==> src/rtl/rep_tx_encoder.sv <==
// -----------------------------------------------------------------------------
// rep_tx_encoder
//   Serial repetition-code transmitter. A DATA_W-bit word accepted over a
//   valid/ready handshake is shifted out LSB-first. Each data bit is repeated
//   REP consecutive cycles so that a downstream majority voter can recover it.
//   When the word's in_inj flag is set, the first copy of every bit is inverted.
//   This exercises the voter's single-error correction.
//
// Parameters
//   DATA_W  data word width (>= 1)
//   REP     repetitions per data bit (odd, >= 1)
//
// Ports
//   clk        clock, all state updates on the rising edge
//   rst        synchronous active-high reset
//   in_valid   word offered
//   in_data    word to transmit
//   in_inj     inject errors into this word (sampled with in_data)
//   in_ready   block can accept a word this cycle (combinational)
//   out_bit    serial coded bit
//   out_valid  out_bit is meaningful
//   out_first  first coded bit of a word
//   out_last   final coded bit of a word
//   busy       a word is being transmitted
// -----------------------------------------------------------------------------
module rep_tx_encoder #(
  parameter int DATA_W = 8,
  parameter int REP    = 3
) (
  input  logic              clk,
  input  logic              rst,
  input  logic              in_valid,
  input  logic [DATA_W-1:0] in_data,
  input  logic              in_inj,
  output logic              in_ready,
  output logic              out_bit,
  output logic              out_valid,
  output logic              out_first,
  output logic              out_last,
  output logic              busy
);

  localparam int BW = (DATA_W > 1) ? $clog2(DATA_W) : 1;
  localparam int RW = (REP > 1) ? $clog2(REP) : 1;

  localparam logic [BW-1:0] BIT_LAST = BW'(DATA_W - 1);
  localparam logic [RW-1:0] REP_LAST = RW'(REP - 1);
  localparam logic [BW-1:0] BIT_ONE  = BW'(1);
  localparam logic [RW-1:0] REP_ONE  = RW'(1);

  typedef enum logic {
    IDLE = 1'b0,
    SEND = 1'b1
  } state_e;

  state_e            state_q,   state_d;
  logic [DATA_W-1:0] sreg_q,    sreg_d;
  logic              inj_q,     inj_d;
  logic [BW-1:0]     bit_idx_q, bit_idx_d;
  logic [RW-1:0]     rep_idx_q, rep_idx_d;

  logic sending;
  logic word_end;
  logic accept;

  // Output decode uses only registered state, so there is no in_* -> out_* path.
  assign sending  = (state_q == SEND);
  assign word_end = sending && (bit_idx_q == BIT_LAST) && (rep_idx_q == REP_LAST);

  // Ready on the final coded bit as well, which lets words run back to back
  // with no idle cycle between them.
  assign in_ready = !sending || word_end;
  assign accept   = in_valid && in_ready;

  assign out_valid = sending;
  assign busy      = sending;
  assign out_first = sending && (bit_idx_q == '0) && (rep_idx_q == '0);
  assign out_last  = word_end;
  // Only copy 0 of each bit is corrupted, so a majority of REP >= 3 still wins.
  // With REP == 1 every bit is inverted.
  assign out_bit   = sending && (sreg_q[0] ^ (inj_q && (rep_idx_q == '0)));

  // NOTE: every next-state signal gets a default first, so no path through
  //       this block leaves a value unassigned and no latch is inferred.
  always_comb begin
    state_d   = state_q;
    sreg_d    = sreg_q;
    inj_d     = inj_q;
    bit_idx_d = bit_idx_q;
    rep_idx_d = rep_idx_q;

    if (sending) begin
      if (rep_idx_q != REP_LAST) begin
        rep_idx_d = rep_idx_q + REP_ONE;
      end else begin
        rep_idx_d = '0;
        sreg_d    = sreg_q >> 1;
        bit_idx_d = bit_idx_q + BIT_ONE;
      end
      if (word_end) begin
        state_d   = IDLE;
        bit_idx_d = '0;
      end
    end

    // Accepting a word overrides the advance, including on the word_end cycle.
    if (accept) begin
      state_d   = SEND;
      sreg_d    = in_data;
      inj_d     = in_inj;
      bit_idx_d = '0;
      rep_idx_d = '0;
    end
  end

  // NOTE: non-blocking assignments here so every flop samples the values
  //       computed before this edge, independent of statement order.
  always_ff @(posedge clk) begin
    if (rst) begin
      state_q   <= IDLE;
      sreg_q    <= '0;
      inj_q     <= 1'b0;
      bit_idx_q <= '0;
      rep_idx_q <= '0;
    end else begin
      state_q   <= state_d;
      sreg_q    <= sreg_d;
      inj_q     <= inj_d;
      bit_idx_q <= bit_idx_d;
      rep_idx_q <= rep_idx_d;
    end
  end

endmodule

==> config.mk <==
export PLATFORM = ihp-sg13g2
export DESIGN_NAME = rep_tx_encoder
export DESIGN_NICKNAME = d
export VERILOG_FILES = /design/src/rtl/rep_tx_encoder.sv
export SDC_FILE = /design/constraint.sdc
export NUM_CORES = 1
export LEC_CHECK = 0
export ABC_CLOCK_PERIOD_IN_PS = 2400
export BUFFER_PORTS_ARGS = -buffer_cell sg13g2_buf_2
export CAP_MARGIN = 30
export CORE_AREA = 20 20 83 86
export CTS_BUF_LIST = sg13g2_buf_4
export DETAILED_ROUTE_END_ITERATION = 16
export DIE_AREA = 0 0 103 106
export PLACE_DENSITY = 0.68
export SYNTH_ARGS = -nofsm -noshare
export SYNTH_HDL_FRONTEND = slang
export SYNTH_SLANG_ARGS = --single-unit
==> constraint.sdc <==
create_clock -name clk -period 2.4 [get_ports clk]
set_input_delay 0.24 -clock clk [delete_from_list [all_inputs] [get_ports clk]]
set_output_delay 0.24 -clock clk [all_outputs]
set_load 0.05 [all_outputs]
==> ihp-sg13g2_excerpts/config.mk <==
# Some lines of ihp-sg13g2/config.mk
# The design's config.mk overrides what is set with ?=.
export DONT_USE_CELLS += \
sg13g2_lgcp_1 \
sg13g2_sighold \
sg13g2_slgcp_1 \
sg13g2_dfrbp_2
export IO_PLACER_V ?= Metal2
export IO_PLACER_H ?= Metal3
export MIN_ROUTING_LAYER    ?= Metal2
export MAX_ROUTING_LAYER    ?= Metal5
==> ihp-sg13g2_excerpts/tech.lef <==
# Some lines of ihp-sg13g2/lef/sg13g2_tech.lef
LAYER Metal2
  TYPE ROUTING ;
  DIRECTION VERTICAL ;
  PITCH 0.48 ;
  WIDTH 0.20 ;
END Metal2
LAYER Metal3
  TYPE ROUTING ;
  DIRECTION HORIZONTAL ;
  PITCH 0.42 ;
  WIDTH 0.20 ;
END Metal3
LAYER Metal4
  TYPE ROUTING ;
  DIRECTION VERTICAL ;
  PITCH 0.48 ;
  WIDTH 0.20 ;
END Metal4
LAYER Metal5
  TYPE ROUTING ;
  DIRECTION HORIZONTAL ;
  PITCH 0.42 ;
  WIDTH 0.20 ;
END Metal5
# Some lines of ihp-sg13g2/lef/sg13g2_stdcell.lef
SITE CoreSite
  CLASS CORE ;
  SIZE 0.48 BY 3.78 ;
END CoreSite
==> ihp-sg13g2_excerpts/setRC.tcl <==
# Some lines of ihp-sg13g2/setRC.tcl
# Resistance in kohm and capacitance in pF, per um of wire. Final timing uses extracted values instead.
set_layer_rc -layer Metal2 -resistance 2.53519E-03 -capacitance 1.69121E-04
set_layer_rc -layer Metal3 -resistance 1.54329E-03 -capacitance 1.82832E-04
set_layer_rc -layer Metal4 -resistance 6.31424E-04 -capacitance 1.66454E-04
set_layer_rc -layer Metal5 -resistance 6.84051E-04 -capacitance 8.57431E-05
set_wire_rc -signal -resistance 2.07259E-03 -capacitance 1.73072E-04
set_wire_rc -clock -resistance 2.48603E-03 -capacitance 1.44812E-04
==> ihp-sg13g2_excerpts/cells.lib <==
/* Excerpt of the cell library that the flow read, with its values unchanged. It holds, for a
   selection of cell families, the type with the most instances after synthesis of run 1. Some cells
   of the worst setup path after synthesis of run 1 are included. Delay tables are given for some
   arcs of that path, cut to the rows and columns near its slews and loads. Other cells, attributes
   and tables are omitted. */
/* ihp-sg13g2/lib/sg13g2_stdcell_typ_1p20V_25C.lib */
library (sg13g2_stdcell_typ_1p20V_25C) {
  delay_model : table_lookup;
  capacitive_load_unit (1,pf);
  leakage_power_unit : "1pW";
  time_unit : "1ns";
  voltage_unit : "1V";
  nom_temperature : 25;
  nom_voltage : 1.2;
  operating_conditions (sg13g2_stdcell_typ_1p20V_25C) {
    process : 1;
    temperature : 25;
    voltage : 1.2;
  }
  lu_table_template (TIMING_DELAY_7x7ds1) {
    variable_1 : input_net_transition;
    variable_2 : total_output_net_capacitance;
  }
  cell (sg13g2_a21oi_1) {
    area : 9.072;
    cell_leakage_power : 114.477;
    pin (Y) {
      direction : "output";
      function : "!((A1*A2)+B1)";
    }
    pin (A1) {
      direction : "input";
      capacitance : 0.00301392;
    }
    pin (A2) {
      direction : "input";
      capacitance : 0.00304949;
    }
    pin (B1) {
      direction : "input";
      capacitance : 0.00287829;
    }
  }
  cell (sg13g2_dfrbpq_1) {
    area : 48.9888;
    cell_leakage_power : 510.516;
    pin (Q) {
      direction : "output";
      function : "IQ";
      timing () {
        related_pin : "CLK";
        timing_sense : non_unate;
        timing_type : rising_edge;
        cell_rise (TIMING_DELAY_7x7ds1) {
          index_1 ("0.0186, 0.0966");
          index_2 ("0.0648, 0.108");
          values ( \
            "0.336742, 0.456284", \
            "0.374646, 0.494267" \
          );
        }
      }
    }
    pin (CLK) {
      direction : "input";
      capacitance : 0.00276968;
    }
    pin (D) {
      direction : "input";
      capacitance : 0.00141962;
    }
    pin (RESET_B) {
      direction : "input";
      capacitance : 0.00508666;
    }
    ff (IQ,IQN) {
      clear : "RESET_B'";
      clocked_on : "CLK";
      next_state : "D";
    }
  }
  cell (sg13g2_inv_1) {
    area : 5.4432;
    cell_leakage_power : 63.0032;
    pin (Y) {
      direction : "output";
      function : "!(A)";
    }
    pin (A) {
      direction : "input";
      capacitance : 0.00286745;
    }
  }
  cell (sg13g2_nand2_1) {
    area : 7.2576;
    pin (Y) {
      direction : "output";
      function : "!(A*B)";
      timing () {
        related_pin : "A";
        timing_sense : negative_unate;
        timing_type : combinational;
        cell_fall (TIMING_DELAY_7x7ds1) {
          index_1 ("0.3294, 0.6408");
          index_2 ("0.001, 0.0234");
          values ( \
            "0.083334, 0.257155", \
            "0.108238, 0.339725" \
          );
        }
      }
    }
    pin (A) {
      direction : "input";
      capacitance : 0.00288593;
    }
    pin (B) {
      direction : "input";
      capacitance : 0.00297812;
    }
  }
  cell (sg13g2_nor4_1) {
    area : 10.8864;
    pin (Y) {
      direction : "output";
      function : "!(A+B+C+D)";
      timing () {
        related_pin : "D";
        timing_sense : negative_unate;
        timing_type : combinational;
        cell_rise (TIMING_DELAY_7x7ds1) {
          index_1 ("0.0186, 0.0966");
          index_2 ("0.039, 0.0648, 0.108");
          values ( \
            "0.524092, 0.827121, 1.33399", \
            "0.550425, 0.854404, 1.36177" \
          );
        }
      }
    }
    pin (A) {
      direction : "input";
      capacitance : 0.00298675;
    }
    pin (B) {
      direction : "input";
      capacitance : 0.003003;
    }
    pin (C) {
      direction : "input";
      capacitance : 0.00297233;
    }
    pin (D) {
      direction : "input";
      capacitance : 0.00283259;
    }
  }
  cell (sg13g2_o21ai_1) {
    area : 9.072;
    cell_leakage_power : 126.64;
    pin (Y) {
      direction : "output";
      function : "!((A1+A2)*B1)";
    }
    pin (A1) {
      direction : "input";
      capacitance : 0.00337155;
    }
    pin (A2) {
      direction : "input";
      capacitance : 0.0033406;
    }
    pin (B1) {
      direction : "input";
      capacitance : 0.00320963;
    }
  }
}
== Word-level counts from Yosys, hierarchy flattened ==
Index checks and enable logic that the tools add are counted.

* Bits of input ports: 12
* Register bits: 15
* Output and inout bits: 6

* Multiplexer cells: 9
* Eq/ne operators: 5
* Add/subtract/negate cells: 2
* Bitwise gates (word level): 1
* Reduce and logical (&&, ||, !) cells: 15

{| class="wikitable"
|+ Operators by type and width
! cell !! count
|-
| 2-to-1 mux 8 bit || 3
|-
| logical AND 1 bit || 7
|-
| 2-to-1 mux 3 bit || 2
|-
| inequality test 2 bit (second input constant) || 3
|-
| AND reduction 2 bit || 2
|-
| adder 3 x 1 -> 3 bit (second input constant) || 1
|-
| == test 3 bit (second input constant) || 1
|-
| logical NOT 3 bit || 1
|-
| 2-to-1 mux 1 bit || 3
|-
| adder 2 x 1 -> 2 bit (second input constant) || 1
|-
| == test 2 bit (second input constant) || 1
|-
| logical NOT 2 bit || 1
|-
| 2-to-1 mux 2 bit || 1
|-
| nonzero test 2 bit || 1
|-
| OR reduction 2 bit || 1
|-
| logical NOT 1 bit || 1
|-
| logical OR 1 bit || 1
|-
| XOR 1 bit || 1
|}

== Depth between registers and ports, before layout ==
Gate-level depths: netlist of run 1.

* Depth after elaboration: 7
* Gate-level depth with buffers: 6
* Depth with buffers taken out: 5

== Worst setup path after synthesis of run 1 ==
No wires, ideal clock.

* Path type: reg-to-output
* Start: register state_q (netlist: busy)
* End: output port out_first
* Path buffers: 0
* Data arrival time: 1.171 ns
* Stages on the path, launching flop included: 3
* Slack: 0.989 ns
* Cell sequence: dfrbpq_1 > nand2_1 > nor4_1

* Word-level cells in the longest chain between the ends: 2

{| class="wikitable"
|+ RTL lines
! what !! RTL line !! text
|-
| start, declared || 56 || <nowiki>state_e state_q, state_d;</nowiki>
|-
| start signal, assigned || 126 || <nowiki>state_q <= state_d;</nowiki>
|-
| logical AND 1 bit (2 in a row) || 77 || <nowiki>assign out_first = sending && (bit_idx_q == '0) && (rep_idx_q == '0);</nowiki>
|-
| end, declared || 38 || <nowiki>output logic out_first,</nowiki>
|}

Every way passes these cells.

== Worst setup path after layout of run 1 ==
* Start: register bit_idx_q[0]
* End: output port in_ready

* Word-level cells in the longest chain between the ends: 4

{| class="wikitable"
|+ RTL lines
! what !! RTL line !! text
|-
| start, declared || 59 || <nowiki>logic [BW-1:0] bit_idx_q, bit_idx_d;</nowiki>
|-
| start signal, assigned || 129 || <nowiki>bit_idx_q <= bit_idx_d;</nowiki>
|-
| == test 3 bit || 68 || <nowiki>assign word_end = sending && (bit_idx_q == BIT_LAST) && (rep_idx_q == REP_LAST);</nowiki>
|-
| logical AND 1 bit (2 in a row) || 68 ||
|-
| logical OR 1 bit || 72 || <nowiki>assign in_ready = !sending || word_end;</nowiki>
|-
| end, declared || 35 || <nowiki>output logic in_ready,</nowiki>
|}

Every way passes these cells.

== Cells and area after synthesis of run 1, for the excerpt's cell types ==
{| class="wikitable"
|+ Instances and area
! library cell !! count !! total area (µm²)
|-
| dfrbpq_1 || 15 || 734.8
|-
| o21ai_1 || 9 || 81.6
|-
| inv_1 || 9 || 49.0
|-
| a21oi_1 || 8 || 72.6
|-
| nand2_1 || 5 || 36.3
|-
| nor4_1 || 1 || 10.9
|-
| types not in the excerpt (22) || 53 || 653.1
|-
| total || 100 || 1,638.4
|}

== Worst setup path after synthesis of run 1, arc by arc ==
No wires, ideal clock.

* Path type: reg-to-output
* Launch clock arrival: 0.0000 ns

{| class="wikitable"
|+ Arc by arc
! library cell !! pins !! transitions !! input transition (ns) !! output load (pF) !! cell delay (ns) !! arrival at the output (ns)
|-
| dfrbpq_1 || CLK->Q || rise->rise || 0.0000 || 0.0805 || 0.3712 || 0.3712
|-
| nand2_1 || A->Y || rise->fall || 0.3320 || 0.0058 || 0.1208 || 0.4919
|-
| nor4_1 || D->Y || fall->rise || 0.0949 || 0.0500 || 0.6794 || 1.1714
|}

* Data arrival time: 1.1714 ns
* Data required time: 2.1600 ns
* Slack: 0.9886 ns

==> results_dict.tcl, run 1 <==
set metrics [dict create \
    hold_violations 0 \
    critPathRequiredTime_ns 2.16 \
    hpwlAfterDp_um 2240 \
    whs_path_depth 3 \
    drv_fanout 0 \
    synth_cells 100 \
    drc 0 \
    status "completed" \
    ys.flop_type "dfrbpq_1" \
    utilization_pct 50.6 \
    finalSetupViolCount 0 \
    holdBufCountCts 0 \
    cts_buffer_depth 2 \
    crit_chain "and3_1 -> a21oi_2 -> inv_4 -> buf_1 -> buf_2" \
    dieArea_um2 10900 \
    via_per_inst 5.49 \
    grt_pass1_vias 795 \
    timing.fmax_ghz 0.760 \
    wl_per_cell_um 20.7 \
    drive_gt1_share_pct 23.9 \
    grt_antenna_before_repair 0 \
    n_tap_cell 0 \
    grt_max_degree 9 \
    crit_arrival_ns 1.08 \
    coreArea_um2 3770 \
    path_clk_slew_ns 0.04 \
    fill_cells 224 \
    timing.clock.skew_ns 0.00464 \
    antennaDiodeCount 0 \
    grt_usage_pct 4.05 \
    synth_top_area_share_pct 44.9 \
    clk_latency_ns 0.18 \
    ys_types 28 \
    fin_crit_ns 1.32 \
    maxCapViolCount 0 \
    powerDensity_nw_per_um2 294 \
    place_congestion 0.489 \
    worst-r2r-cell-count 5 \
    p_leak_nw 125 \
    max_slew_margin_pct 92.7 \
    period_share_pct 54.8 \
    end_kind "output port" \
    slowest_stage "dfrbpq_1" \
    fp.dieW_um 103 \
    setup_slack_ns 1.08 \
    pre_cts_slack_ns 1.21 \
    ys_warn_count 1 \
    final_common_cell "buf_2" \
    vias 757 \
    cts-root-buf "buf_4" \
    drt-metal2-wl_um 1540 \
    antenna_left 0 \
    overflow 0 \
    tns_ns 0 \
    io_buffers 17 \
    wl_metal4_um 36 \
    critical_path.max_stage_delay_ns 0.22 \
    crit_cells 5 \
    wl_um 2850 \
    max-vdd-ir-drop_mv 1.90 \
    die_h_um 106 \
    htree_levels 2 \
    crit_family "buffers and inverters" \
    path_buf_inv 3 \
    drt_first_pass_iters 4 \
    worst_pin_slew_ns 0.183 \
    post-cts-setup-buffer-count 0 \
    ys_ff_latch 15 \
    rsz0062_at_grt "false" \
    wl_metal3_um 1270 \
    cts.sinks 15 \
    layout_common_cells "buf_2, dfrbpq_1, tiehi" \
    grt_pass1_wl_um 4640 \
    cts_buffers 5 \
    pin_count 18 \
    min_from "in_inj" \
    worst-setup-path-type "flop to output port" \
    area_growth_pct 16.6 \
    synth.avg_cell_area_um2 16.4 \
    num_rows 16 \
    nets 151 \
    finalPower_w 0.000562 \
    crit_path_start "bit_idx_q[0]$_SDFFE_PP0P_" \
    hp-class "input pin to flop" \
    slew_violations 0 \
    netlist_top_cells_area "dfrbpq_1, a21oi_2, a221oi_1, o21ai_1, a21oi_1" \
    drt_iter0_drc 47 \
    ys_seq_area_share_pct 44.9 \
    synth_top_cell_by_area "dfrbpq_1" \
    worstSetupStartpointType "flop" \
    cp_max_fo 7 \
    cts_tree "done" \
    synth_area_um2 1640 \
    ctsResizeCount 0 \
    r2r-start "rep_idx_q[0]$_SDFFE_PP0P_" \
    start_util_pct 43.4 \
]
## routing by layer
metal / up-vias / share of wire (%) / track usage (%)
Metal2: 327 / 54 / 10.8
Metal5: - / 0 / 0
Metal3: 12 / 45 / 6.12
Metal1: 418 / - / -
Metal4: 0 / 1.3 / 0
## synthesized netlist by cell type (3+ instances only)
| cell | number |
|---|---|
| a21oi_1 | 8 |
| a21oi_2 | 7 |
| a221oi_1 | 7 |
| and2_1 | 7 |
| dfrbpq_1 | 15 |
| inv_1 | 9 |
| nand2_1 | 5 |
| nand3_1 | 4 |
| nor2_1 | 6 |
| o21ai_1 | 9 |
| xnor2_1 | 3 |
## state kept, by name, summed over array words and instances, names as in the netlist
register	cells
busy	1
sreg_q	8
bit_idx_q	3
rep_idx_q	2
inj_q	1
## area by class of cell
cell class                      instances  area (µm²)  share of cell area [%]
Sequential cell                        15         735                    38.5
Multi-Input combinational cell         67         717                    37.5
Timing Repair Buffer                   24         205                    10.7
Tie cell                               15         109                    5.70
Clock buffer                            5        72.6                    3.80
Inverter                               11        67.1                    3.51
Clock inverter                          1        5.44                   0.285
## power breakdown
| group | switching [W] | total (W) | internal [W] |
|---|---|---|---|
| combinational | 0.0000420 | 0.0000655 | 0.0000235 |
| clock | 0.0000587 | 0.000136 | 0.0000774 |
| sequential | 0.00000547 | 0.000360 | 0.000355 |
## final timing paths
| check | to | slack, ns |
|---|---|---|
| setup / recovery | in_ready | 1.08 |
| hold / removal | inj_q$_SDFFE_PP0P_ | 0.23 |
| setup reg to reg | sreg_q[5]$_SDFFE_PP0P_ | 1.30 |
| hold reg to reg | sreg_q[2]$_SDFFE_PP0P_ | 0.31 |
## stage by stage
stage | cell area (µm²) | std cells | hold slack, ns
after floorplan | 1740 | 114 | 0.275
after global placement | 1830 | 132 | 0.294
after detailed placement | 1830 | 132 | 0.301
after CTS | 1910 | 138 | 0.224
after global routing | 1910 | 138 | 0.215
final | 1910 | 138 | 0.227
## worst register-to-register path, stage by stage (launching register included)
cell and delay [ns]:
dfrbpq_1 0.24, nand2b_1 0.12, mux2_2 0.18, buf_1 0.21, a21oi_1 0.07, a221oi_1 0.15
## cells by family (layout without fill, tap and decap cells)
logic type / count (synthesis) / in the layout / share of synthesized area, %
AO/OA/AOI/OAI: 33 / 33 / 23.3
XOR/XNOR: 3 / 3 / 2.66
buffers and inverters: 17 / 41 / 11.0
flip-flops: 15 / 15 / 44.9
multiplexers: 1 / 1 / 1.22
other: 1 / 15 / 0.443
AND/OR/NAND/NOR: 30 / 30 / 16.6
(Power assumes the default switching activity.)
==> inputs of run 2 (changes only) <==
- ABC_CLOCK_PERIOD_IN_PS: 2400 -> 1200
- PLACE_DENSITY: 0.68 -> 0.71
- clock period: 2.4 -> 1.2 ns (I/O delays scaled with it)
==> run 2 against run 1 <==
  * Core utilization increased by 0.77 points
  * Design area increased by 1.5%
  * Wire length decreased by 3.2%
  * Register-to-register slack got worse by 1.1 ns
  * Critical path depth unchanged
  * Global-route usage decreased by 0.12 points
  * Largest power group unchanged
==> results_dict.tcl, run 2 (synthesis results as in run 1) <==
set metrics [dict create \
    n_tap_cell 0 \
    dieArea_um2 10900 \
    seqCellArea_um2 735 \
    slew_violations 0 \
    max_slew_margin_pct 93.4 \
    path_clk_slew_ns 0.04 \
    worst_pin_slew_ns 0.165 \
    end_kind "output port" \
    timing.fmax_ghz 0.883 \
    wl_um 2760 \
    max-vdd-ir-drop_mv 2.70 \
    cts_tree "done" \
    grt_max_degree 9 \
    worst-setup-path-type "flop to output port" \
    area_growth_pct 18.4 \
    via_per_inst 5.59 \
    drc 0 \
    regMostFlops "sreg_q" \
    utilization_pct 51.4 \
    worstSetupStartpointType "flop" \
    hpwlAfterDp_um 2190 \
    grt_usage_pct 3.93 \
    period_share_pct 94.4 \
    critPathRequiredTime_ns 1.08 \
    place_congestion 0.485 \
    antennaDiodeCount 0 \
    drv_fanout 0 \
    fill_cells 239 \
    clk_latency_ns 0.18 \
    nets 151 \
    antenna_left 0 \
    cts.sinks 15 \
    coreArea_um2 3770 \
    timing.clock.skew_ns 0.00457 \
    io_buffers 17 \
    grt_antenna_before_repair 0 \
    largest_reg_flops 8 \
    finalSetupViolCount 0 \
    cts_buffer_depth 2 \
    wl_per_cell_um 20.0 \
    status "completed" \
    fp.dieW_um 103 \
    hp-class "input pin to flop" \
    htree_levels 2 \
    overflow 0 \
    crit_arrival_ns 1.01 \
    drt_iter0_drc 42 \
    rsz0062_at_grt "false" \
    cts-root-buf "buf_4" \
    maxCapViolCount 0 \
    start_util_pct 43.4 \
    drt_first_pass_iters 4 \
    hold_violations 0 \
    grt_pass1_vias 817 \
    largestRegisters "sreg_q: 8 flops, bit_idx_q: 3 flops, rep_idx_q: 2 flops" \
    layout_common_cells "buf_2, dfrbpq_1, tiehi" \
    grt_pass1_wl_um 4650 \
    num_rows 16 \
    powerDensity_nw_per_um2 581 \
    cts_buffers 5 \
    holdBufCountCts 0 \
    tns_ns 0 \
    ctsResizeCount 0 \
    final_common_cell "buf_2" \
    die_h_um 106 \
    multiInputGateArea_um2 728 \
    post-cts-setup-buffer-count 0 \
    cp_max_fo 6 \
    fin_crit_ns 1.13 \
    vias 771 \
    drive_gt1_share_pct 26.1 \
    p_leak_nw 120 \
    pin_count 18 \
]
[run 2: cell count changes in the layout (fill, tap and decap cells not counted)]
cell / previous run / this run
buf_1: 7 / 5
buf_2: 17 / 18
buf_8: 0 / 1
nor4_1: 1 / 0
nor4_2: 0 / 1
[run 2: per-layer routing]
layer | up-vias | wire length [µm] | GRT usage (%) | part of all wire [%]
Metal5 | - | 0 | 0 | 0
Metal4 | 0 | 33 | 0 | 1.2
Metal3 | 11 | 1120 | 5.99 | 40
Metal2 | 338 | 1610 | 10.4 | 58
Metal1 | 422 | - | - | -
[run 2: power by group]
| group | switching (W) | internal [W] |
|---|---|---|
| combinational | 0.0000847 | 0.0000516 |
| sequential | 0.0000116 | 0.000710 |
| clock | 0.000115 | 0.000155 |
[run 2: worst paths after layout]
path | endpoint | from | depth (start not counted) | slack (ns)
setup / recovery | in_ready | bit_idx_q[0]$_SDFFE_PP0P_ | 5 | 0.07
hold / removal | inj_q$_SDFFE_PP0P_ | in_inj | 3 | 0.12
setup reg to reg | sreg_q[2]$_SDFFE_PP0P_ | bit_idx_q[0]$_SDFFE_PP0P_ | 6 | 0.20
hold reg to reg | sreg_q[1]$_SDFFE_PP0P_ | sreg_q[1]$_SDFFE_PP0P_ | 2 | 0.31
[run 2: critical path: stages (launching register included)]
cell and delay [ns]:
dfrbpq_1 0.23, and3_1 0.17, a21oi_2 0.09, inv_4 0.05, buf_2 0.12, buf_2 0.17
[run 2: through the flow]
stage	instance area [µm²]	hold slack (ns)	setup slack (ns)	std cells	total power, W
floorplan	1750	0.176	0.122	114	0.000832
global placement	1860	0.292	0.223	132	0.000862
detailed placement	1860	0.300	0.198	132	0.000864
CTS	1940	0.113	0.0478	138	0.00113
global route	1940	0.115	0.000721	138	0.00117
finish	1940	0.117	0.0671	138	0.00113
[run 2: layout make-up]
type | instances | area share (%)
Clock buffer | 5 | 3.74
Clock inverter | 1 | 0.281
Inverter | 11 | 3.46
Multi-Input combinational cell | 67 | 37.5
Sequential cell | 15 | 37.9
Tie cell | 15 | 5.61
Timing Repair Buffer | 24 | 11.5
==> inputs of run 3 (changes only) <==
- GPL_TIMING_DRIVEN: default -> 0
- TNS_END_PERCENT: default -> 10
==> run 3 against run 2 <==
  * Via count grew 1.3%
  * Cell count is 5.1% higher
  * Critical path depth grew 2
  * Maximum frequency is 0.25% higher
  * Design area rose by 7.2%
  * First-iteration DRC count fell by 17%
  * Clock skew barely moved
  * Global-route usage up 0.38 points
  * Power rose by 2.1%
  * Combinational power up 18%
  * Critical path type unchanged
==> results_dict.tcl, run 3 (synthesis results as in run 1) <==
set metrics [dict create \
    worst-r2r-cell-count 8 \
    grt_pass1_wl_um 5080 \
    period_share_pct 94.2 \
    stdcell_count 145 \
    final_common_cell "buf_2" \
    finalSetupViolCount 0 \
    antenna_left 0 \
    grt_antenna_before_repair 0 \
    grt_pass1_vias 820 \
    grt_usage_pct 4.31 \
    wl_metal3_um 1220 \
    grt_max_degree 9 \
    via_per_inst 5.39 \
    critPathRequiredTime_ns 1.08 \
    crit_chain "buf_4 -> inv_2 -> a21oi_2 -> buf_8 -> inv_4 -> buf_16 -> buf_2" \
    largestRegisters "sreg_q: 8 flops, bit_idx_q: 3 flops, rep_idx_q: 2 flops" \
    holdBufCountCts 0 \
    coreArea_um2 3770 \
    path_clk_slew_ns 0.04 \
    io_buffers 17 \
    pin_count 18 \
    fp.dieW_um 103 \
    start_util_pct 43.4 \
    whs_ns 0.107 \
    layout_common_cells "buf_2, tiehi, dfrbpq_1" \
    die_h_um 106 \
    cts_buffers 5 \
    critical_path.max_stage_delay_ns 0.21 \
    worst-setup-path-type "flop to output port" \
    fill_cells 222 \
    largest_reg_flops 8 \
    r2r_end "sreg_q[0]$_SDFFE_PP0P_" \
    final_cell_area_um2 2080 \
    drt-metal2-wl_um 1740 \
    max_slew_margin_pct 92.7 \
    drc 0 \
    htree_levels 2 \
    path_buf_inv 6 \
    multiInputGateArea_um2 728 \
    whs_path_depth 2 \
    pre_cts_slack_ns -0.205 \
    wl_per_cell_um 20.9 \
    crit_arrival_ns 1.01 \
    drive_gt1_share_pct 31.0 \
    antennaDiodeCount 0 \
    slowest_stage "dfrbpq_1" \
    crit_family "buffers and inverters" \
    nets 158 \
    slew_violations 0 \
    maxCapViolCount 0 \
    worst_pin_slew_ns 0.182 \
    cts_tree "done" \
    n_tap_cell 0 \
    r2r_slack_ns 0.07 \
    p_leak_nw 116 \
    wl_um 3030 \
    status "completed" \
    drt_first_pass_iters 4 \
    timing.clock.skew_ns 0.00492 \
    dp_cells 138 \
    vias 781 \
    r2r-start "bit_idx_q[1]$_SDFFE_PP0P_" \
    drv_fanout 0 \
    cp_max_fo 8 \
    worstSetupStartpointType "flop" \
    powerDensity_nw_per_um2 553 \
    timing.fmax_ghz 0.885 \
    num_rows 16 \
    cts_buffer_depth 2 \
    place_area_um2 1960 \
    setup_slack_ns 0.0699 \
    drt_iter0_drc 35 \
    dieArea_um2 10900 \
    hp-class "input pin to flop" \
    hold_violations 0 \
    clk_latency_ns 0.18 \
    cts-root-buf "buf_4" \
    tns_ns 0 \
    fin_crit_ns 1.13 \
    hpwlAfterDp_um 2400 \
    area_growth_pct 26.9 \
    min_to "sreg_q[5]$_SDFFE_PP0P_" \
    regMostFlops "sreg_q" \
    seqCellArea_um2 740 \
    min_from "rst" \
    max-vdd-ir-drop_mv 5.01 \
    place_congestion 0.486 \
    wl_metal4_um 67 \
    overflow 0 \
    cts.sinks 15 \
    end_kind "output port" \
]
-- run 3: changes by cell type in the layout (fill, tap and decap cells not counted) --
cell / before / now
buf_4: 5 / 9
dfrbpq_1: 15 / 12
dfrbpq_2: 0 / 3
buf_1: 5 / 6
buf_16: 0 / 1
buf_8: 1 / 2
-- run 3: area by class of cell --
class | instances | share of cell area [%]
inverter | 11 | 3.23
multi-input combinational | 67 | 35.0
sequential | 15 | 35.6
buffer | 6 | 5.41
clock buffer | 5 | 3.49
clock inverter | 1 | 0.262
timing repair buffer | 25 | 11.8
tie | 15 | 5.24
-- run 3: worst reg2reg max path: cells and delay by family (launching register included) --
family | cells | stage delay [ns]
AO/OA/AOI/OAI | 3 | 0.29
AND/OR/NAND/NOR | 1 | 0.16
buffers and inverters | 4 | 0.32
flip-flops | 1 | 0.22
-- run 3: worst max path at each step --
| stage | start | endpoint | slack (ns) | cells after the start |
|---|---|---|---|---|
| floorplan | busy$_SDFF_PP0_ | sreg_q[0]$_SDFFE_PP0P_ | 0.12 | 6 |
| global placement | busy$_SDFF_PP0_ | sreg_q[6]$_SDFFE_PP0P_ | 0.14 | 6 |
| detailed placement | busy$_SDFF_PP0_ | sreg_q[0]$_SDFFE_PP0P_ | -0.21 | 9 |
| CTS | bit_idx_q[1]$_SDFFE_PP0P_ | sreg_q[0]$_SDFFE_PP0P_ | 0.002 | 8 |
| global route | bit_idx_q[1]$_SDFFE_PP0P_ | sreg_q[6]$_SDFFE_PP0P_ | -0.0006 | 8 |
| finish | busy$_SDFF_PP0_ | in_ready | 0.07 | 7 |
-- run 3: per-stage QoR --
stage,utilization [%],power (W)
final,55.1,0.00115
after global routing,55.1,0.00120
after CTS,54.4,0.00115
after detailed placement,51.8,0.000881
after global placement,50.5,0.000871
after floorplan,-,0.000832
-- run 3: where the power goes --
group | total, W | internal (W) | switching (W)
Combinational | 0.000161 | 0.0000707 | 0.0000902
Sequential | 0.000722 | 0.000710 | 0.0000112
Clock | 0.000268 | 0.000155 | 0.000113
-- run 3: metal layers --
layer,track usage [%],share of wire [%],vias up
Metal2,12.0,58,332
Metal5,0,0,-
Metal3,6.06,40,13
Metal1,-,-,436
Metal4,0.0920,2.2,0
-- run 3: what timing repair did --
item | CTS | global route
gates cloned | 0 | 0
setup endpoints to repair | 9 | 10
setup buffers | 0 | 1
gates resized for setup | 6 | 5
